`config.mk`:
```
export PLATFORM = asap7
export DESIGN_NAME = l1i_refill_unit
export DESIGN_NICKNAME = d
export VERILOG_FILES = /design/src/rtl/l1i_refill_unit.sv
export SDC_FILE = /design/constraint.sdc
export NUM_CORES = 1
export LEC_CHECK = 0
export BUFFER_PORTS_ARGS = -buffer_cell BUFx2_ASAP7_75t_R
export CORE_MARGIN = 2
export CORE_UTILIZATION = 50
export CORNER = TC
export CTS_BUF_LIST = BUFx4_ASAP7_75t_R
export DETAILED_ROUTE_END_ITERATION = 8
export GPL_TIMING_DRIVEN = 0
export PLACE_DENSITY = 0.73
export SETUP_SLACK_MARGIN = 20.0
export SLEW_MARGIN = 10
export SYNTH_ARGS = -nofsm -noshare
export SYNTH_HDL_FRONTEND = slang
export SYNTH_SLANG_ARGS = --single-unit
export TNS_END_PERCENT = 30
```
`constraint.sdc`:
```
# times in ps, capacitances in fF
create_clock -name clk -period 4240 [get_ports clk]
set_input_delay 212 -clock clk [delete_from_list [all_inputs] [get_ports clk]]
set_output_delay 212 -clock clk [all_outputs]
set_load 2 [all_outputs]
```
`src/rtl/l1i_refill_unit.sv`:
```
// L1I miss handling and line fill engine.
// Takes one miss at a time, reads the line from memory beat by beat, picks a
// victim way and writes tag + data into the L1I SRAMs. Owns the per-set valid
// bits and serves them, one cycle later, to the fetch-tag stage.
module l1i_refill_unit #(
  parameter int NUM_WAYS       = 4,
  parameter int NUM_SETS       = 64,
  parameter int TAG_WIDTH      = 20,
  parameter int ADDR_WIDTH     = 32,
  parameter int LINE_WIDTH     = 512,
  parameter int MEM_DATA_WIDTH = 128,
  parameter int NUM_WARPS      = 4
) (
  input  logic                         clk,
  input  logic                         reset,
  input  logic                         miss_valid,
  output logic                         miss_ready,
  input  logic [TAG_WIDTH-1:0]         miss_tag,
  input  logic [$clog2(NUM_SETS)-1:0]  miss_set,
  input  logic [$clog2(NUM_WARPS)-1:0] miss_warp,
  output logic                         mem_req_valid,
  input  logic                         mem_req_ready,
  output logic [ADDR_WIDTH-1:0]        mem_req_addr,
  input  logic                         mem_rsp_valid,
  input  logic [MEM_DATA_WIDTH-1:0]    mem_rsp_data,
  output logic [NUM_WAYS-1:0]          tag_we,
  output logic [$clog2(NUM_SETS)-1:0]  tag_waddr,
  output logic [TAG_WIDTH-1:0]         tag_wdata,
  output logic [NUM_WAYS-1:0]          data_we,
  output logic [$clog2(NUM_SETS)-1:0]  data_waddr,
  output logic [LINE_WIDTH-1:0]        data_wdata,
  input  logic [$clog2(NUM_SETS)-1:0]  valid_rd_set,
  output logic [NUM_WAYS-1:0]          way_valid,
  input  logic                         flush,
  output logic [NUM_WARPS-1:0]         wake_warp_oh
);

  localparam int SET_W  = $clog2(NUM_SETS);
  localparam int WARP_W = $clog2(NUM_WARPS);
  localparam int WAY_W  = (NUM_WAYS > 1) ? $clog2(NUM_WAYS) : 1;
  localparam int BEATS  = LINE_WIDTH / MEM_DATA_WIDTH;
  localparam int BEAT_W = (BEATS > 1) ? $clog2(BEATS) : 1;
  localparam int OFF_W  = $clog2(LINE_WIDTH / 8);

  localparam logic [1:0] S_IDLE  = 2'd0;
  localparam logic [1:0] S_REQ   = 2'd1;
  localparam logic [1:0] S_FILL  = 2'd2;
  localparam logic [1:0] S_WRITE = 2'd3;

  logic [1:0]            state_q, state_d;
  logic [BEAT_W-1:0]     beat_q, beat_d;
  logic [TAG_WIDTH-1:0]  tag_q;
  logic [SET_W-1:0]      set_q;
  logic [WARP_W-1:0]     warp_q;
  logic [LINE_WIDTH-1:0] line_q;
  logic [NUM_WAYS-1:0]   valid_q [NUM_SETS];
  logic [WAY_W-1:0]      vptr_q  [NUM_SETS];
  logic [NUM_WAYS-1:0]   way_valid_q;
  logic [NUM_WAYS-1:0]   victim_oh;
  logic                  set_full;
  logic                  in_write;

  assign in_write = (state_q == S_WRITE);

  // Victim choice: lowest invalid way, else the set's round-robin pointer.
  always_comb begin
    victim_oh = '0;
    set_full  = 1'b1;
    for (int i = 0; i < NUM_WAYS; i++) begin
      if (set_full && !valid_q[set_q][i]) begin
        victim_oh[i] = 1'b1;
        set_full     = 1'b0;
      end
    end
    if (set_full) victim_oh = NUM_WAYS'(1) << vptr_q[set_q];
  end

  // Next-state logic for the refill sequence and beat counter.
  always_comb begin
    state_d = state_q;
    beat_d  = beat_q;
    case (state_q)
      S_IDLE:  if (miss_valid) state_d = S_REQ;
      S_REQ:   if (mem_req_ready) begin
                 state_d = S_FILL;
                 beat_d  = '0;
               end
      S_FILL:  if (mem_rsp_valid) begin
                 beat_d = beat_q + 1'b1;
                 if (beat_q == BEAT_W'(BEATS - 1)) state_d = S_WRITE;
               end
      default: state_d = S_IDLE;
    endcase
  end

  // Control state: FSM, valid bits, victim pointers, registered valid read.
  always_ff @(posedge clk or posedge reset) begin
    if (reset) begin
      state_q     <= S_IDLE;
      beat_q      <= '0;
      way_valid_q <= '0;
      for (int s = 0; s < NUM_SETS; s++) begin
        valid_q[s] <= '0;
        vptr_q[s]  <= '0;
      end
    end else begin
      state_q     <= state_d;
      beat_q      <= beat_d;
      way_valid_q <= valid_q[valid_rd_set];
      if (flush) begin
        for (int s = 0; s < NUM_SETS; s++) valid_q[s] <= '0;
      end else if (in_write) begin
        valid_q[set_q] <= valid_q[set_q] | victim_oh;
      end
      if (in_write && set_full) begin
        vptr_q[set_q] <= (vptr_q[set_q] == WAY_W'(NUM_WAYS - 1)) ? '0 : vptr_q[set_q] + 1'b1;
      end
    end
  end

  // Datapath capture: miss descriptor and incoming beats (no reset needed).
  always_ff @(posedge clk) begin
    if (state_q == S_IDLE && miss_valid) begin
      tag_q  <= miss_tag;
      set_q  <= miss_set;
      warp_q <= miss_warp;
    end
    if (state_q == S_FILL && mem_rsp_valid) begin
      line_q[beat_q*MEM_DATA_WIDTH +: MEM_DATA_WIDTH] <= mem_rsp_data;
    end
  end

  assign miss_ready    = (state_q == S_IDLE) && !reset;
  assign mem_req_valid = (state_q == S_REQ);
  assign mem_req_addr  = {tag_q, set_q, {OFF_W{1'b0}}};
  assign tag_we        = in_write ? victim_oh : '0;
  assign data_we       = in_write ? victim_oh : '0;
  assign tag_waddr     = set_q;
  assign data_waddr    = set_q;
  assign tag_wdata     = tag_q;
  assign data_wdata    = line_q;
  assign way_valid     = way_valid_q;
  assign wake_warp_oh  = in_write ? (NUM_WARPS'(1) << warp_q) : '0;

endmodule

```
* Word-level counts from Yosys, hierarchy flattened
Index checks and enable logic that the tools add are counted.
** Storage, ports and cells
- Flip-flop bits (word level) :: 932
- Output and inout bits :: 594
- Logic and storage cells :: 212
** Operators by class
- $add $sub $neg :: 3
- Order comparisons :: 3
- Eq/ne operators :: 9
- Shift operators :: 4
- Muxes and demuxes :: 38
- Bitwise gates (word level) :: 3
- Reduce and logical (&&, ||, !) cells :: 17
** Operators by type and width (count)
- 512-bit bitwise mux :: 1
- 256-bit two-way mux :: 2
- 128-bit by 34-bit variable shift with 512-bit output (first input constant) :: 1
- 128-bit by 34-bit variable part select with 512-bit output :: 1
- 256-bit bitwise mux :: 1
- 128-bit bitwise mux :: 1
- 4-bit binary-select mux with 6-bit select :: 2
- 9-bit negator with 34-bit output :: 1
- 4-bit two-way mux :: 8
- 4-bit demux with 6-bit select :: 1
- 2-bit two-way mux :: 10
- 7-bit >= comparator (second input constant) :: 2
- 6-bit inverter with 7-bit output :: 2
- 2-bit binary-select mux with 6-bit select :: 1
- 2-bit demux with 6-bit select :: 1
- 2-bit equality test (second input constant) :: 4
- 1-bit logical AND :: 8
- 1-bit two-way mux :: 8
- 1-bit by 2-bit left shift with 4-bit output (first input constant) :: 2
- 7-bit by 1-bit less-than comparator with 1-bit output (second input constant) :: 1
- 2-bit != test (second input constant) :: 3
- 2-bit one-hot mux with 3 select lines :: 1
- 2-bit by 1-bit adder with 2-bit output (second input constant) :: 2
- 1-bit zero test :: 4
- other kinds (8) :: 9

* Depth between registers and ports, before layout
Gate-level depths: netlist of run 1.
- Depth in word-level cells :: 16
- Gate-level depth with buffers :: 15
- Depth with buffers taken out :: 9

* Least setup slack after synthesis of run 1
Ideal clock, no wire load.
- Kind :: input -> output
- Start :: input port reset
- End :: output port miss_ready
- Data arrival time :: 1538.9 ps
- Data required time :: 4028.0 ps
- Path slack :: 2489.1 ps
- Cell stages on the path :: 2
- Cells stage by stage :: INVx1 -> AND3x1
** Between the ends
- Longest elaborated chain between the ends :: 2
** Ends and longest elaborated chain
- start, declared :: line 15 : input logic reset,
- 1-bit zero test :: line 133 : assign miss_ready = (state_q == S_IDLE) && !reset;
- 1-bit logical AND :: line 133
- end, declared :: line 17 : output logic miss_ready,
No other way between the ends.

* Final worst setup path of run 1
- Start :: register set_q[2], in the netlist data_waddr[2]
- End :: output port tag_we[0]
** Between the ends
- Longest elaborated chain between the ends :: 13
- Elaborated cells on any way between the ends :: 21
- Classes of those cells :: shift (1); mux (13); bitwise (1); reduce/logical (6)
** Ends and longest elaborated chain
- start, declared :: line 53 : logic [SET_W-1:0] set_q;
- start signal, assigned :: line 125 : set_q <= miss_set;
- 6-bit inverter with 7-bit output (implied by the code) * :: line 70, 75
- 4-bit binary-select mux with 6-bit select :: line 70 : if (set_full && !valid_q[set_q][i]) begin
- 4-bit two-way mux (implied by the code) (2 in a row) :: line 70
- 1-bit two-way mux / 1-bit zero test (equally long branches) :: line 70
- 1-bit logical AND :: line 70
- 1-bit two-way mux :: line 70
- 1-bit logical AND :: line 70
- 1-bit two-way mux :: line 70
- 1-bit logical AND :: line 70
- 1-bit two-way mux :: line 70
- 4-bit two-way mux * :: line 75 : if (set_full) victim_oh = NUM_WAYS'(1) << vptr_q[set_q];
- 4-bit two-way mux * :: line 136 : assign tag_we = in_write ? victim_oh : '0;
- end, declared :: line 26 : output logic [NUM_WAYS-1:0] tag_we,
Mark *: on every way between the ends. The rest lies on a longest branch, timed or not. The select of a mux whose other input is x is not followed.

==> key figures, run 1 <==
Logic synthesis
  • Mean area per synthesized cell: 0.1323 um2
  • Synth cell types: 45
  • FFs w/ async S/R, synth: 42.06%
  • Cells after Synth: approximately 4800
  • Ys flop type: DFFHQNx1
  • Sequential area share after synthesis: 47.74%
  • Synthesized flop and latch total: around 930
  • Cell Area, Synth: between 600 and 700 um2
  • Yosys synthesis warning count: 1

CTS
  • # H-tree levels: 4
  • CTS clk-pin slew, worst paths: 19 ps
  • TritonCTS clock tree: built
  • CTS resizes: 0
  • Num CTS Buffers: 162
  • Root Buffer: BUFx4
  • Post-CTS setup buffers: 0
  • Clock buffer depth: 3
  • Post-CTS Hold Buffers: 0
  • Clock Sinks: 932
  • Worst skew pair latency: 137 ps

Worst setup path
  • CP Class: reg -> out
  • CP max FO: 10
  • Critical path, cell by cell: BUFx6f -> BUFx2 -> BUFx2 -> BUFx2 -> OA211x2 -> OAI21x1 -> AO21x1 -> NAND3x1 -> AND4x1 -> BUFx3 -> BUFx2 -> AND3x1 -> OA21x2 -> BUFx2 -> BUFx2
  • Worst r2r dst: vptr_q[71]$_DFFE_PP0P_
  • CP peak stage delay: 63 ps
  • Crit path capture type: output port
  • RR Startpoint: data_waddr[1]$_DFFE_PP_
  • Crit path launch type: register
  • R2R setup slack: approximately 3600 ps
  • WP data arrival: 744 ps
  • Crit path max-delay cell type: BUFx2
  • Critical Path RT: ~4000 ps
  • Reg2Reg Depth: 12
  • Most frequent CP cell: BUFx2

Global route
  • First-pass GRT wire length: 33040 um
  • M3 Track Usage GR: 33.36%
  • Vias in the first global route: 47220
  • GRT M4 Usage: 12.48%
  • Remaining global-route overflow: 0
  • Largest net degree at the start of global routing: 55
  • M2 Use GR: 34.29%
  • GRT Max-Usage Layer: M2
  • Tot GR Track Use: 17.80%

Detailed routing
  • Remaining antenna violation count: 0
  • Drt initial violations: 1612
  • Overall routed net length: 24360 um
  • Pre-Repair DR Iteration Count: 6
  • Via count: approximately 55000
  • Remaining DRCs: 0
  • Avg WL per Cell: 3.688 um
  • Vias per cell: between 8 and 9

STA
  • RSZ-0062 raised after global routing: no
  • Worst-Margin Slew: 163.9 ps
  • Max Clk Rate: around 1000 MHz
  • Final Skew: between 10 and 15 ps
  • Final setup fails: 0
  • Setup tns final: 0 ps
  • Tcrit/Tclk final: roughly 23%
  • Max_slew headroom: 48.78%
  • Final worst path period need: approximately 960 ps
  • Final hold viol count: 0
  • Final slew viol count: 0
  • Final worst slack: 3284 ps

Placed design
  • Post-Place Worst Slack: 3449 ps
  • HPWL Detailed: 18730 um
  • Port buffer count: roughly 750
  • Routability cong.: 0.7179

Worst hold path
  • Hold Path End: vptr_q[50]$_DFFE_PP0P_
  • Hold Path Class: reg -> reg
  • Hold path startpoint: vptr_q[50]$_DFFE_PP0P_
  • Hold-critical path depth: 1

Layout
  • Fraction of layout cells with a size suffix above 1: between 30% and 40%
  • Commonest non-fill, non-tap cell in the layout: BUFx2
  • Area Growth Syn to Fin: 17.64%
  • Fin nets: 6335
  • Fillers: 6809
  • Most frequent cells in the layout: BUFx2 (1112), AO21x1 (736), INVx1 (709)
  • # diodes: 0

Run
  • Max-cap violation count: 0

Die
  • I/O pin total: 762
  • Die footprint: approximately 1600 um2
  • Num rows: 132
  • Initial core utilization: about half
  • Die height: roughly 40 um
  • Core area: 1274 um2
  • Die X: between 30 and 40 um

Power
  • Pwr Density: around 1300 nW/um2
  • Pleak: between 600 and 700 nW
  • Peak supply drop: a little over 400 uV

Outcome
  • Status: finished clean
==> worst max-delay path, delay by kind of cell (launching register included) <==
| kind | cells | cell delay [ps] |
|---|---|---|
| AO/OA/AOI/OAI | 4 | 119 |
| flip-flops | 1 | 55 |
| buffers and inverters | 8 | 305 |
| AND/OR/NAND/NOR | 3 | 113 |
==> metal layers <==
| layer | vias up | wire (um) | share of wire, % |
|---|---|---|---|
| M1 | 18200 | - | - |
| M2 | 29100 | 6687 | 27 |
| M3 | 6282 | 10720 | 44 |
| M4 | 1307 | 4973 | 20 |
| M5 | 69 | 1884 | 7.7 |
| M6 | 7 | 80 | 0.33 |
| M7 | - | 20 | 0.082 |
==> where the power goes <==
part           internal (mW)  switching [mW]
sequential             0.324          0.0456
combinational          0.174           0.259
clock                 0.0989           0.101
total                  0.597           0.406
==> cell families (layout without fill, tap and decap cells) <==
group           after synthesis  after routing  share of synthesized area (%)
compound gates             1522           1522                          24.90
other cells                   2            398                        0.01365
buf+inv                    1109           2141                          9.611
xor+xnor                      1              1                        0.02502
flops                       932            932                          47.74
simple gates               1281           1281                          17.71
==> how the worst max path moves through the flow <==
| stage | endpoint | startpoint | slack, ps | cells after the start |
|---|---|---|---|---|
| 4_1_cts | tag_we[0] | data_waddr[2]$_DFFE_PP_ | 3297 | 15 |
| 5_1_grt | tag_we[0] | data_waddr[2]$_DFFE_PP_ | 3271 | 15 |
| 2_1_floorplan | miss_ready | reset | 2489 | 2 |
| 6_report | tag_we[0] | data_waddr[2]$_DFFE_PP_ | 3284 | 15 |
| 3_5_place_dp | tag_we[0] | data_waddr[2]$_DFFE_PP_ | 3449 | 15 |
| 3_3_place_gp | miss_ready | reset | 2100 | 4 |
==> cell usage after synthesis, types with 4 or more instances <==
library cell | n | share of area [%]
AND4x1 | 26 | 0.41
OR2x2 | 14 | 0.19
OAI22x1 | 20 | 0.45
OA33x2 | 25 | 0.57
NOR2x1 | 553 | 7.5
AOI21x1 | 218 | 4.0
BUFx2 | 360 | 4.1
OA21x2 | 136 | 2.2
AND3x1 | 139 | 1.9
OA22x2 | 77 | 1.8
OR4x1 | 16 | 0.25
BUFx3 | 23 | 0.31
AO31x2 | 9 | 0.33
AND2x2 | 62 | 0.85
INVx1 | 710 | 4.8
OR3x1 | 217 | 3.0
AO21x1 | 736 | 10
DFFHQNx1 | 540 | 25
BUFx6f | 9 | 0.20
DFFASRHQNx1 | 392 | 23
AOI22x1 | 4 | 0.091
OA211x2 | 217 | 3.9
NAND2x1 | 238 | 3.2
OA222x2 | 8 | 0.22
OAI21x1 | 65 | 1.2
NAND2x2 | 4 | 0.091
==> metrics by stage <==
stage / cells / instance area, um2 / total power, mW / util (%) / hold slack (ps)
3_3_place_gp: 6326 / 722.9 / 0.7976 / 56.74 / 55.62
4_1_cts: 6606 / 754.2 / 0.9944 / 59.20 / 55.58
2_1_floorplan: 5243 / 658.4 / 0.6426 / - / 53.97
6_report: 6606 / 754.2 / 1.003 / 59.20 / 56.33
3_5_place_dp: 6334 / 726.2 / 0.8007 / 57.00 / 56.06
5_1_grt: 6606 / 754.2 / 1.025 / 59.20 / 56.75
==> flip-flops by register name, indices dropped and copies added (netlist names) <==
signal,cells
beat_q,2
data_waddr,6
data_wdata,512
state_q,2
tag_wdata,20
valid_q,256
vptr_q,128
warp_q,2
way_valid,4
==> layout make-up <==
cell class                      count  area, um2  area share, %
Sequential cell                   932      306.1          40.58
Multi-Input combinational cell   2804      273.3          36.24
Timing Repair Buffer              760      58.09          7.702
Inverter                          712      31.22          4.139
Buffer                            397      30.44          4.037
Clock buffer                      229      23.37          3.099
Tie cell                          398      17.41          2.308
Tap cell                          331      9.652          1.280
Clock inverter                     43      4.622         0.6128
No activity file was read; power rests on OpenSTA's default activity.
==> run 2: changes to the inputs <==
--- a/config.mk
+++ b/config.mk
@@ -12,7 +12,7 @@
 export CTS_BUF_LIST = BUFx4_ASAP7_75t_R
 export DETAILED_ROUTE_END_ITERATION = 8
 export GPL_TIMING_DRIVEN = 0
-export PLACE_DENSITY = 0.73
+export PLACE_DENSITY = 0.76
 export SETUP_SLACK_MARGIN = 20.0
 export SLEW_MARGIN = 10
 export SYNTH_ARGS = -nofsm -noshare
==> constraint.sdc (replaced) <==
# times in ps, capacitances in fF
create_clock -name clk -period 770 [get_ports clk]
set_input_delay 38.5 -clock clk [delete_from_list [all_inputs] [get_ports clk]]
set_output_delay 38.5 -clock clk [all_outputs]
set_load 2 [all_outputs]
==> key figures, run 2 (synthesized netlist as in run 1, its figures left out) <==
Outcome
  • Status: finished clean

Worst hold path
  • Hold Path Class: in -> async

Detailed routing
  • Pre-Repair DR Iteration Count: 6 (unchanged)
  • Vias per cell: 8.122 (-2.4%)
  • Via count: 61440 (+12%)
  • Remaining antenna violation count: 0 (unchanged)
  • Overall routed net length: 26480 um (+8.7%)
  • Remaining DRCs: 0 (unchanged)
  • Avg WL per Cell: 3.500 um (-5.1%)
  • Drt initial violations: 1785 (+11%)

Power
  • NetSw: 2.378 mW (+490%)
  • Seq pwr share: 35.4% (-1.4 points)
  • Sw frac: 41.03% (+0.56 points)
  • Pleak: 686.4 nW (+11%)
  • Comb pwr share: 45.4% (+2.2 points)
  • Clk network pwr share: 19.1% (-0.8 points)
  • Pwr Density: 7040 nW/um2 (+430%)
  • Total Power: 5.797 mW (+480%)
  • Internal: 3.418 mW (+470%)
  • Peak supply drop: 2559 uV (+520%)

Die
  • Initial core utilization: 50.32% (unchanged)
  • Die height: 39.81 um (unchanged)
  • Num rows: 132 (unchanged)
  • Die footprint: 1585 um2 (unchanged)
  • Core area: 1274 um2 (unchanged)
  • I/O pin total: 762 (unchanged)
  • Die X: 39.81 um (unchanged)

CTS
  • TritonCTS clock tree: built
  • CTS clk-pin slew, worst paths: 21 ps (+2 ps)
  • Num CTS Buffers: 164 (+1.2%)
  • Clock Sinks: 932 (unchanged)
  • Clock buffer depth: 3 (unchanged)
  • # H-tree levels: 4 (unchanged)
  • Root Buffer: BUFx4
  • Worst skew pair latency: 138 ps (about the same)

STA
  • Final Skew: 15.76 ps (+2.225 ps)
  • RSZ-0062 raised after global routing: yes
  • Worst-Margin Slew: 269.9 ps (+106.0 ps)
  • Final worst path period need: 746.1 ps
  • Setup tns final: 0 ps (unchanged)
  • Tcrit/Tclk final: 96.90%
  • Final slew viol count: 0 (unchanged)
  • Final hold viol count: 0 (unchanged)
  • Max_slew headroom: 15.64% (-33 points)
  • Final setup fails: 0 (unchanged)
  • Max Clk Rate: between 1000 and 1500 MHz

Layout
  • Fin nets: 7299 (+15%)
  • Largest register FFs: 512 (unchanged)
  • Commonest non-fill, non-tap cell in the layout: BUFx2
  • Fraction of layout cells with a size suffix above 1: 40.91% (+9.1 points)
  • Cell Count, Final, Fillers Out: 7564 (+15%)
  • # diodes: 0 (unchanged)
  • Final core utilization: 64.62% (+5.4 points)
  • Area Growth Syn to Fin: 28.43%
  • Most frequent cells in the layout: BUFx2 (2065), AO21x1 (736), INVx1 (708)

Global route
  • Tot GR Track Use: 19.26% (+1.5 points)
  • Vias in the first global route: 54180 (+15%)
  • First-pass GRT wire length: 36190 um (+9.5%)
  • Remaining global-route overflow: 0 (unchanged)
  • Largest net degree at the start of global routing: 111 (+100%)

Placed design
  • Routability cong.: 0.7260 (+1.1%)
  • Port buffer count: 752 (unchanged)
  • Placed Cells: 6330 (-0.063%)
  • HPWL Detailed: 18550 um (-0.95%)

Worst setup path
  • WP data arrival: 708 ps (-36 ps)
  • R2R setup slack: 196 ps (-3450 ps)
  • Crit path launch type: register
  • RR Startpoint: data_waddr[1]$_DFFE_PP_
  • Worst r2r dst: vptr_q[69]$_DFFE_PP0P_
  • Reg2Reg Depth: 13 (+1)
  • Crit path capture type: output port
  • Critical Path RT: 732 ps (-3296 ps)
  • CP max FO: 10 (unchanged)
  • CP Class: reg -> out

Run
  • Max-cap violation count: 0 (unchanged)
==> run 2: cell types whose count changed in the layout (fill, tap and decap cells not counted), moves of 3 or more <==
cell     delta
NAND2x1     -3
BUFx4f      +5
BUFx3       +6
BUFx4       -4
INVx6       +3
BUFx2     +953
NAND2x2     +3
==> run 2: metrics by stage <==
stage / hold slack [ps] / setup WS (ps) / area, um2
floorplan: 46.40 / 221.4 / 658.4
global route: 0.1912 / 17.46 / 823.3
CTS: 0.07044 / 20.02 / 821.8
detailed placement: 55.79 / 160.0 / 724.8
global placement: 55.81 / 14.59 / 722.9
finish: 9.322 / 23.87 / 823.3
==> run 2: what timing repair did <==
item | 4_1_cts | 5_1_grt
hold buffers | 956 | 6
setup endpoints to repair | 2 | 5
pin swaps | 0 | 1
hold endpoints to repair | 802 | 6
setup buffers | 0 | 3
resized for setup | 5 | 18
==> run 2: cell type report <==
| type | instances | area, um2 |
|---|---|---|
| buffer | 397 | 30.78 |
| inverter | 712 | 31.33 |
| tie | 398 | 17.41 |
| clock inverter | 43 | 4.155 |
| clock buffer | 225 | 22.96 |
| fill | 5728 | 450.7 |
| multi-input combinational | 2804 | 273.6 |
| sequential | 932 | 306.1 |
| tap | 331 | 9.652 |
| timing repair buffer | 1722 | 127.4 |
==> run 2: worst max-delay path, cell delays in order (launching register included) <==
cell and delay (ps):
DFFHQNx2 78, BUFx6f 34, BUFx2 47, BUFx4f 42, OR3x1 34, AND4x1 18
OR3x1 39, AND4x1 28, NAND2x1 20, AND4x1 40, BUFx3 33, BUFx3 34
AND3x1 35, OA21x2 30, BUFx2 20, BUFx2 20
==> run 2: per-layer routing <==
layer  global-route usage [%]  wire length [um]
M2                      35.39              6539
M3                      36.79             11820
M4                      13.29              5628
M5                      9.876              2326
M6                     0.4476               143
M7                    0.04202                14
==> run 2: power by group through the flow <==
stage | clock [mW] | sequential, mW | combinational, mW
floorplan | 0 | 2.04 | 1.50
global placement | 0 | 2.07 | 2.31
detailed placement | 0 | 2.07 | 2.33
CTS | 1.08 | 2.03 | 2.52
global route | 1.14 | 2.07 | 2.67
finish | 1.11 | 2.05 | 2.63
==> run 2: worst max path at each step <==
stage | from | end
4_1_cts | data_waddr[1]$_DFFE_PP_ | tag_we[0]
3_3_place_gp | reset | miss_ready
2_1_floorplan | reset | miss_ready
6_report | data_waddr[1]$_DFFE_PP_ | tag_we[0]
5_1_grt | data_waddr[1]$_DFFE_PP_ | tag_we[0]
3_5_place_dp | data_waddr[1]$_DFFE_PP_ | tag_we[0]
==> run 3: changes to the inputs <==
--- a/config.mk
+++ b/config.mk
@@ -7,12 +7,12 @@
 export LEC_CHECK = 0
 export BUFFER_PORTS_ARGS = -buffer_cell BUFx2_ASAP7_75t_R
 export CORE_MARGIN = 2
-export CORE_UTILIZATION = 50
+export CORE_UTILIZATION = 54
 export CORNER = TC
 export CTS_BUF_LIST = BUFx4_ASAP7_75t_R
 export DETAILED_ROUTE_END_ITERATION = 8
 export GPL_TIMING_DRIVEN = 0
-export PLACE_DENSITY = 0.76
+export PLACE_DENSITY = 0.81
 export SETUP_SLACK_MARGIN = 20.0
 export SLEW_MARGIN = 10
 export SYNTH_ARGS = -nofsm -noshare
==> constraint.sdc (replaced) <==
# times in ps, capacitances in fF
create_clock -name clk -period 655 [get_ports clk]
set_input_delay 32.75 -clock clk [delete_from_list [all_inputs] [get_ports clk]]
set_output_delay 32.75 -clock clk [all_outputs]
set_load 2 [all_outputs]
==> key figures, run 3 (synthesized netlist as in run 1, its figures left out) <==
Worst setup path
  • Crit path launch type: register
  • CP max FO: 6 (-4)
  • Critical Path RT: 622 ps (-109 ps)
  • CP Class: reg -> out
  • Crit path capture type: output port
  • WP data arrival: 620 ps (-88 ps)

Layout
  • Fillers: 4782 (-17%)
  • Commonest non-fill, non-tap cell in the layout: BUFx2
  • Fraction of layout cells with a size suffix above 1: 41.99% (+1.1 points)
  • Fin nets: 7403 (+1.4%)
  • Cell Count, Final, Fillers Out: 7669 (+1.4%)
  • Most frequent cells in the layout: BUFx2 (2073), AO21x1 (736), INVx1 (707)
  • Largest register FFs: 512 (unchanged)
  • Area Growth Syn to Fin: 30.60%
  • Final core utilization: 70.98% (+6.4 points)
  • # diodes: 0 (unchanged)

Detailed routing
  • Pre-Repair DR Iteration Count: 5 (-1)
  • Via count: 63980 (+4.1%)
  • Remaining DRCs: 0 (unchanged)
  • Overall routed net length: 27650 um (+4.4%)
  • Avg WL per Cell: 3.605 um (+3.0%)
  • Drt initial violations: 1936 (+8.5%)
  • Vias per cell: 8.343 (+2.7%)
  • Remaining antenna violation count: 0 (unchanged)

Power
  • Internal: 4.162 mW (+22%)
  • NetSw: 2.902 mW (+22%)
  • Seq pwr share: 34.5% (-0.9 points)
  • Peak supply drop: 3400 uV (+33%)
  • Clk network pwr share: 18.7% (-0.4 points)
  • Sw frac: 41.08% (+0.053 points)
  • Comb pwr share: 46.8% (+1.4 points)
  • Pwr Density: 8437 nW/um2 (+20%)
  • Pleak: 712.8 nW (+3.8%)

Worst hold path
  • Hold Path Class: in -> reg

STA
  • RSZ-0062 raised after global routing: yes
  • Hold WS: 8.471 ps (-0.8513 ps)
  • Final slew viol count: 31 (+31)
  • Tcrit/Tclk final: 99.61%
  • Max_slew headroom: -9.572% (-25 points)
  • Final setup fails: 0 (unchanged)
  • Final worst slack: 2.525 ps (-21.34 ps)
  • Worst-Margin Slew: 350.6 ps (+80.68 ps)
  • Setup tns final: 0 ps (unchanged)
  • Final Skew: 14.29 ps (-1.479 ps)
  • Max Clk Rate: 1533 MHz
  • Final worst path period need: approximately 650 ps
  • Final hold viol count: 0 (unchanged)

CTS
  • Root Buffer: BUFx4
  • Clock Sinks: 932 (unchanged)
  • TritonCTS clock tree: built
  • Clock buffer depth: 3 (unchanged)
  • CTS clk-pin slew, worst paths: 20 ps (about the same)
  • Num CTS Buffers: 159 (-3.0%)
  • Worst skew pair latency: 136 ps (about the same)
  • # H-tree levels: 4 (unchanged)

Global route
  • Vias in the first global route: 56320 (+4.0%)
  • Largest net degree at the start of global routing: 108 (-2.7%)
  • Remaining global-route overflow: 0 (unchanged)
  • Tot GR Track Use: 21.07% (+1.8 points)
  • First-pass GRT wire length: 37180 um (+2.7%)

Die
  • Initial core utilization: 54.35% (+4.0 points)
  • Die height: 38.46 um (-3.4%)
  • I/O pin total: 762 (unchanged)
  • Num rows: 127 (-3.8%)
  • Die X: 38.46 um (-3.4%)
  • Die footprint: 1479 um2 (-6.7%)
  • Core area: 1180 um2 (-7.4%)

Placed design
  • Port buffer count: 752 (unchanged)
  • Post-Place Worst Slack: 61.35 ps (-98.64 ps)
  • HPWL Detailed: 18130 um (-2.3%)
  • Placed Cells: 6316 (-0.22%)
  • Routability cong.: 0.7283 (+0.32%)

Outcome
  • Failing checks: slew limit
  • Status: finished with violations

Run
  • Max-cap violation count: 0 (unchanged)
==> run 3: cell count changes in the layout (fill, tap and decap cells not counted), moves of 3 or more <==
cell	change
BUFx12f	+13
AND4x1	-3
AND4x2	+3
BUFx2	+8
NAND3x2	+3
INVx2	+4
INVx5	+3
BUFx6f	+40
BUFx3	+44
BUFx4	+7
BUFx4f	+4
==> run 3: layer usage <==
metal / global-route usage [%] / up-vias / wire length (um)
M7: 0.3404 / - / 55
M6: 0.3717 / 29 / 197
M5: 10.95 / 177 / 2480
M4: 15.11 / 2119 / 6175
M3: 40.74 / 9167 / 12440
M2: 37.29 / 32150 / 6296
M1: - / 20340 / -
==> run 3: what timing repair did <==
action	in CTS	in global routing
setup buffers	58	5
hold buffers	993	14
hold endpoints to repair	842	28
gates cloned	6	0
setup endpoints to repair	8	8
pin swaps	22	13
==> run 3: cell type report <==
cell class / instances / area, um2 / share of cell area [%]
Multi-Input combinational cell: 2805 / 274.6 / 32.80
Clock inverter: 45 / 3.193 / 0.3814
Tap cell: 318 / 9.273 / 1.108
Timing Repair Buffer: 1830 / 136.6 / 16.32
Buffer: 397 / 34.98 / 4.178
Clock buffer: 232 / 23.68 / 2.828
Inverter: 712 / 31.39 / 3.749
Sequential cell: 932 / 306.1 / 36.56
Tie cell: 398 / 17.41 / 2.079
==> run 3: critical path: stages, from the launching register on <==
cell and delay (ps):
DFFHQNx1 65, BUFx6f 31, BUFx12f 22, OR3x2 49
BUFx6f 26, OA22x2 26, AND4x1 21, OA222x2 40
NAND3x2 27, AND4x1 37, BUFx6f 23, BUFx12f 17
AND3x1 22, OA21x2 28, BUFx3 21, BUFx6f 15
==> run 3: per-stage QoR <==
step / instance area, um2 / power [mW]
global route: 837.2 / 7.128
global placement: 722.5 / 5.128
floorplan: 658.4 / 4.156
detailed placement: 724.0 / 5.152
CTS: 835.2 / 6.774
finish: 837.2 / 7.064
==> run 3: path summary, 6_finish.rpt <==
check / from / to / slack, ps / depth (start not counted)
max: data_waddr[0]$_DFFE_PP_ / tag_we[0] / 3 / 15
min: miss_set[1] / data_waddr[1]$_DFFE_PP_ / 8 / 7
max reg2reg: data_waddr[1]$_DFFE_PP_ / valid_q[63]$_DFFE_PP0P_ / 117 / 13
min reg2reg: vptr_q[50]$_DFFE_PP0P_ / vptr_q[50]$_DFFE_PP0P_ / 56 / 1
max in group asynchronous: reset / valid_q[34]$_DFFE_PP0P_ / 477 / 9
min in group asynchronous: reset / valid_q[171]$_DFFE_PP0P_ / 23 / 8
==> run 3: power groups by stage <==
stage	sequential (mW)	clock, mW	combinational, mW
after floorplan	2.40	0	1.76
after CTS	2.39	1.28	3.11
after detailed placement	2.43	0	2.72
final	2.43	1.32	3.31
after global routing	2.44	1.35	3.33
after global placement	2.43	0	2.70
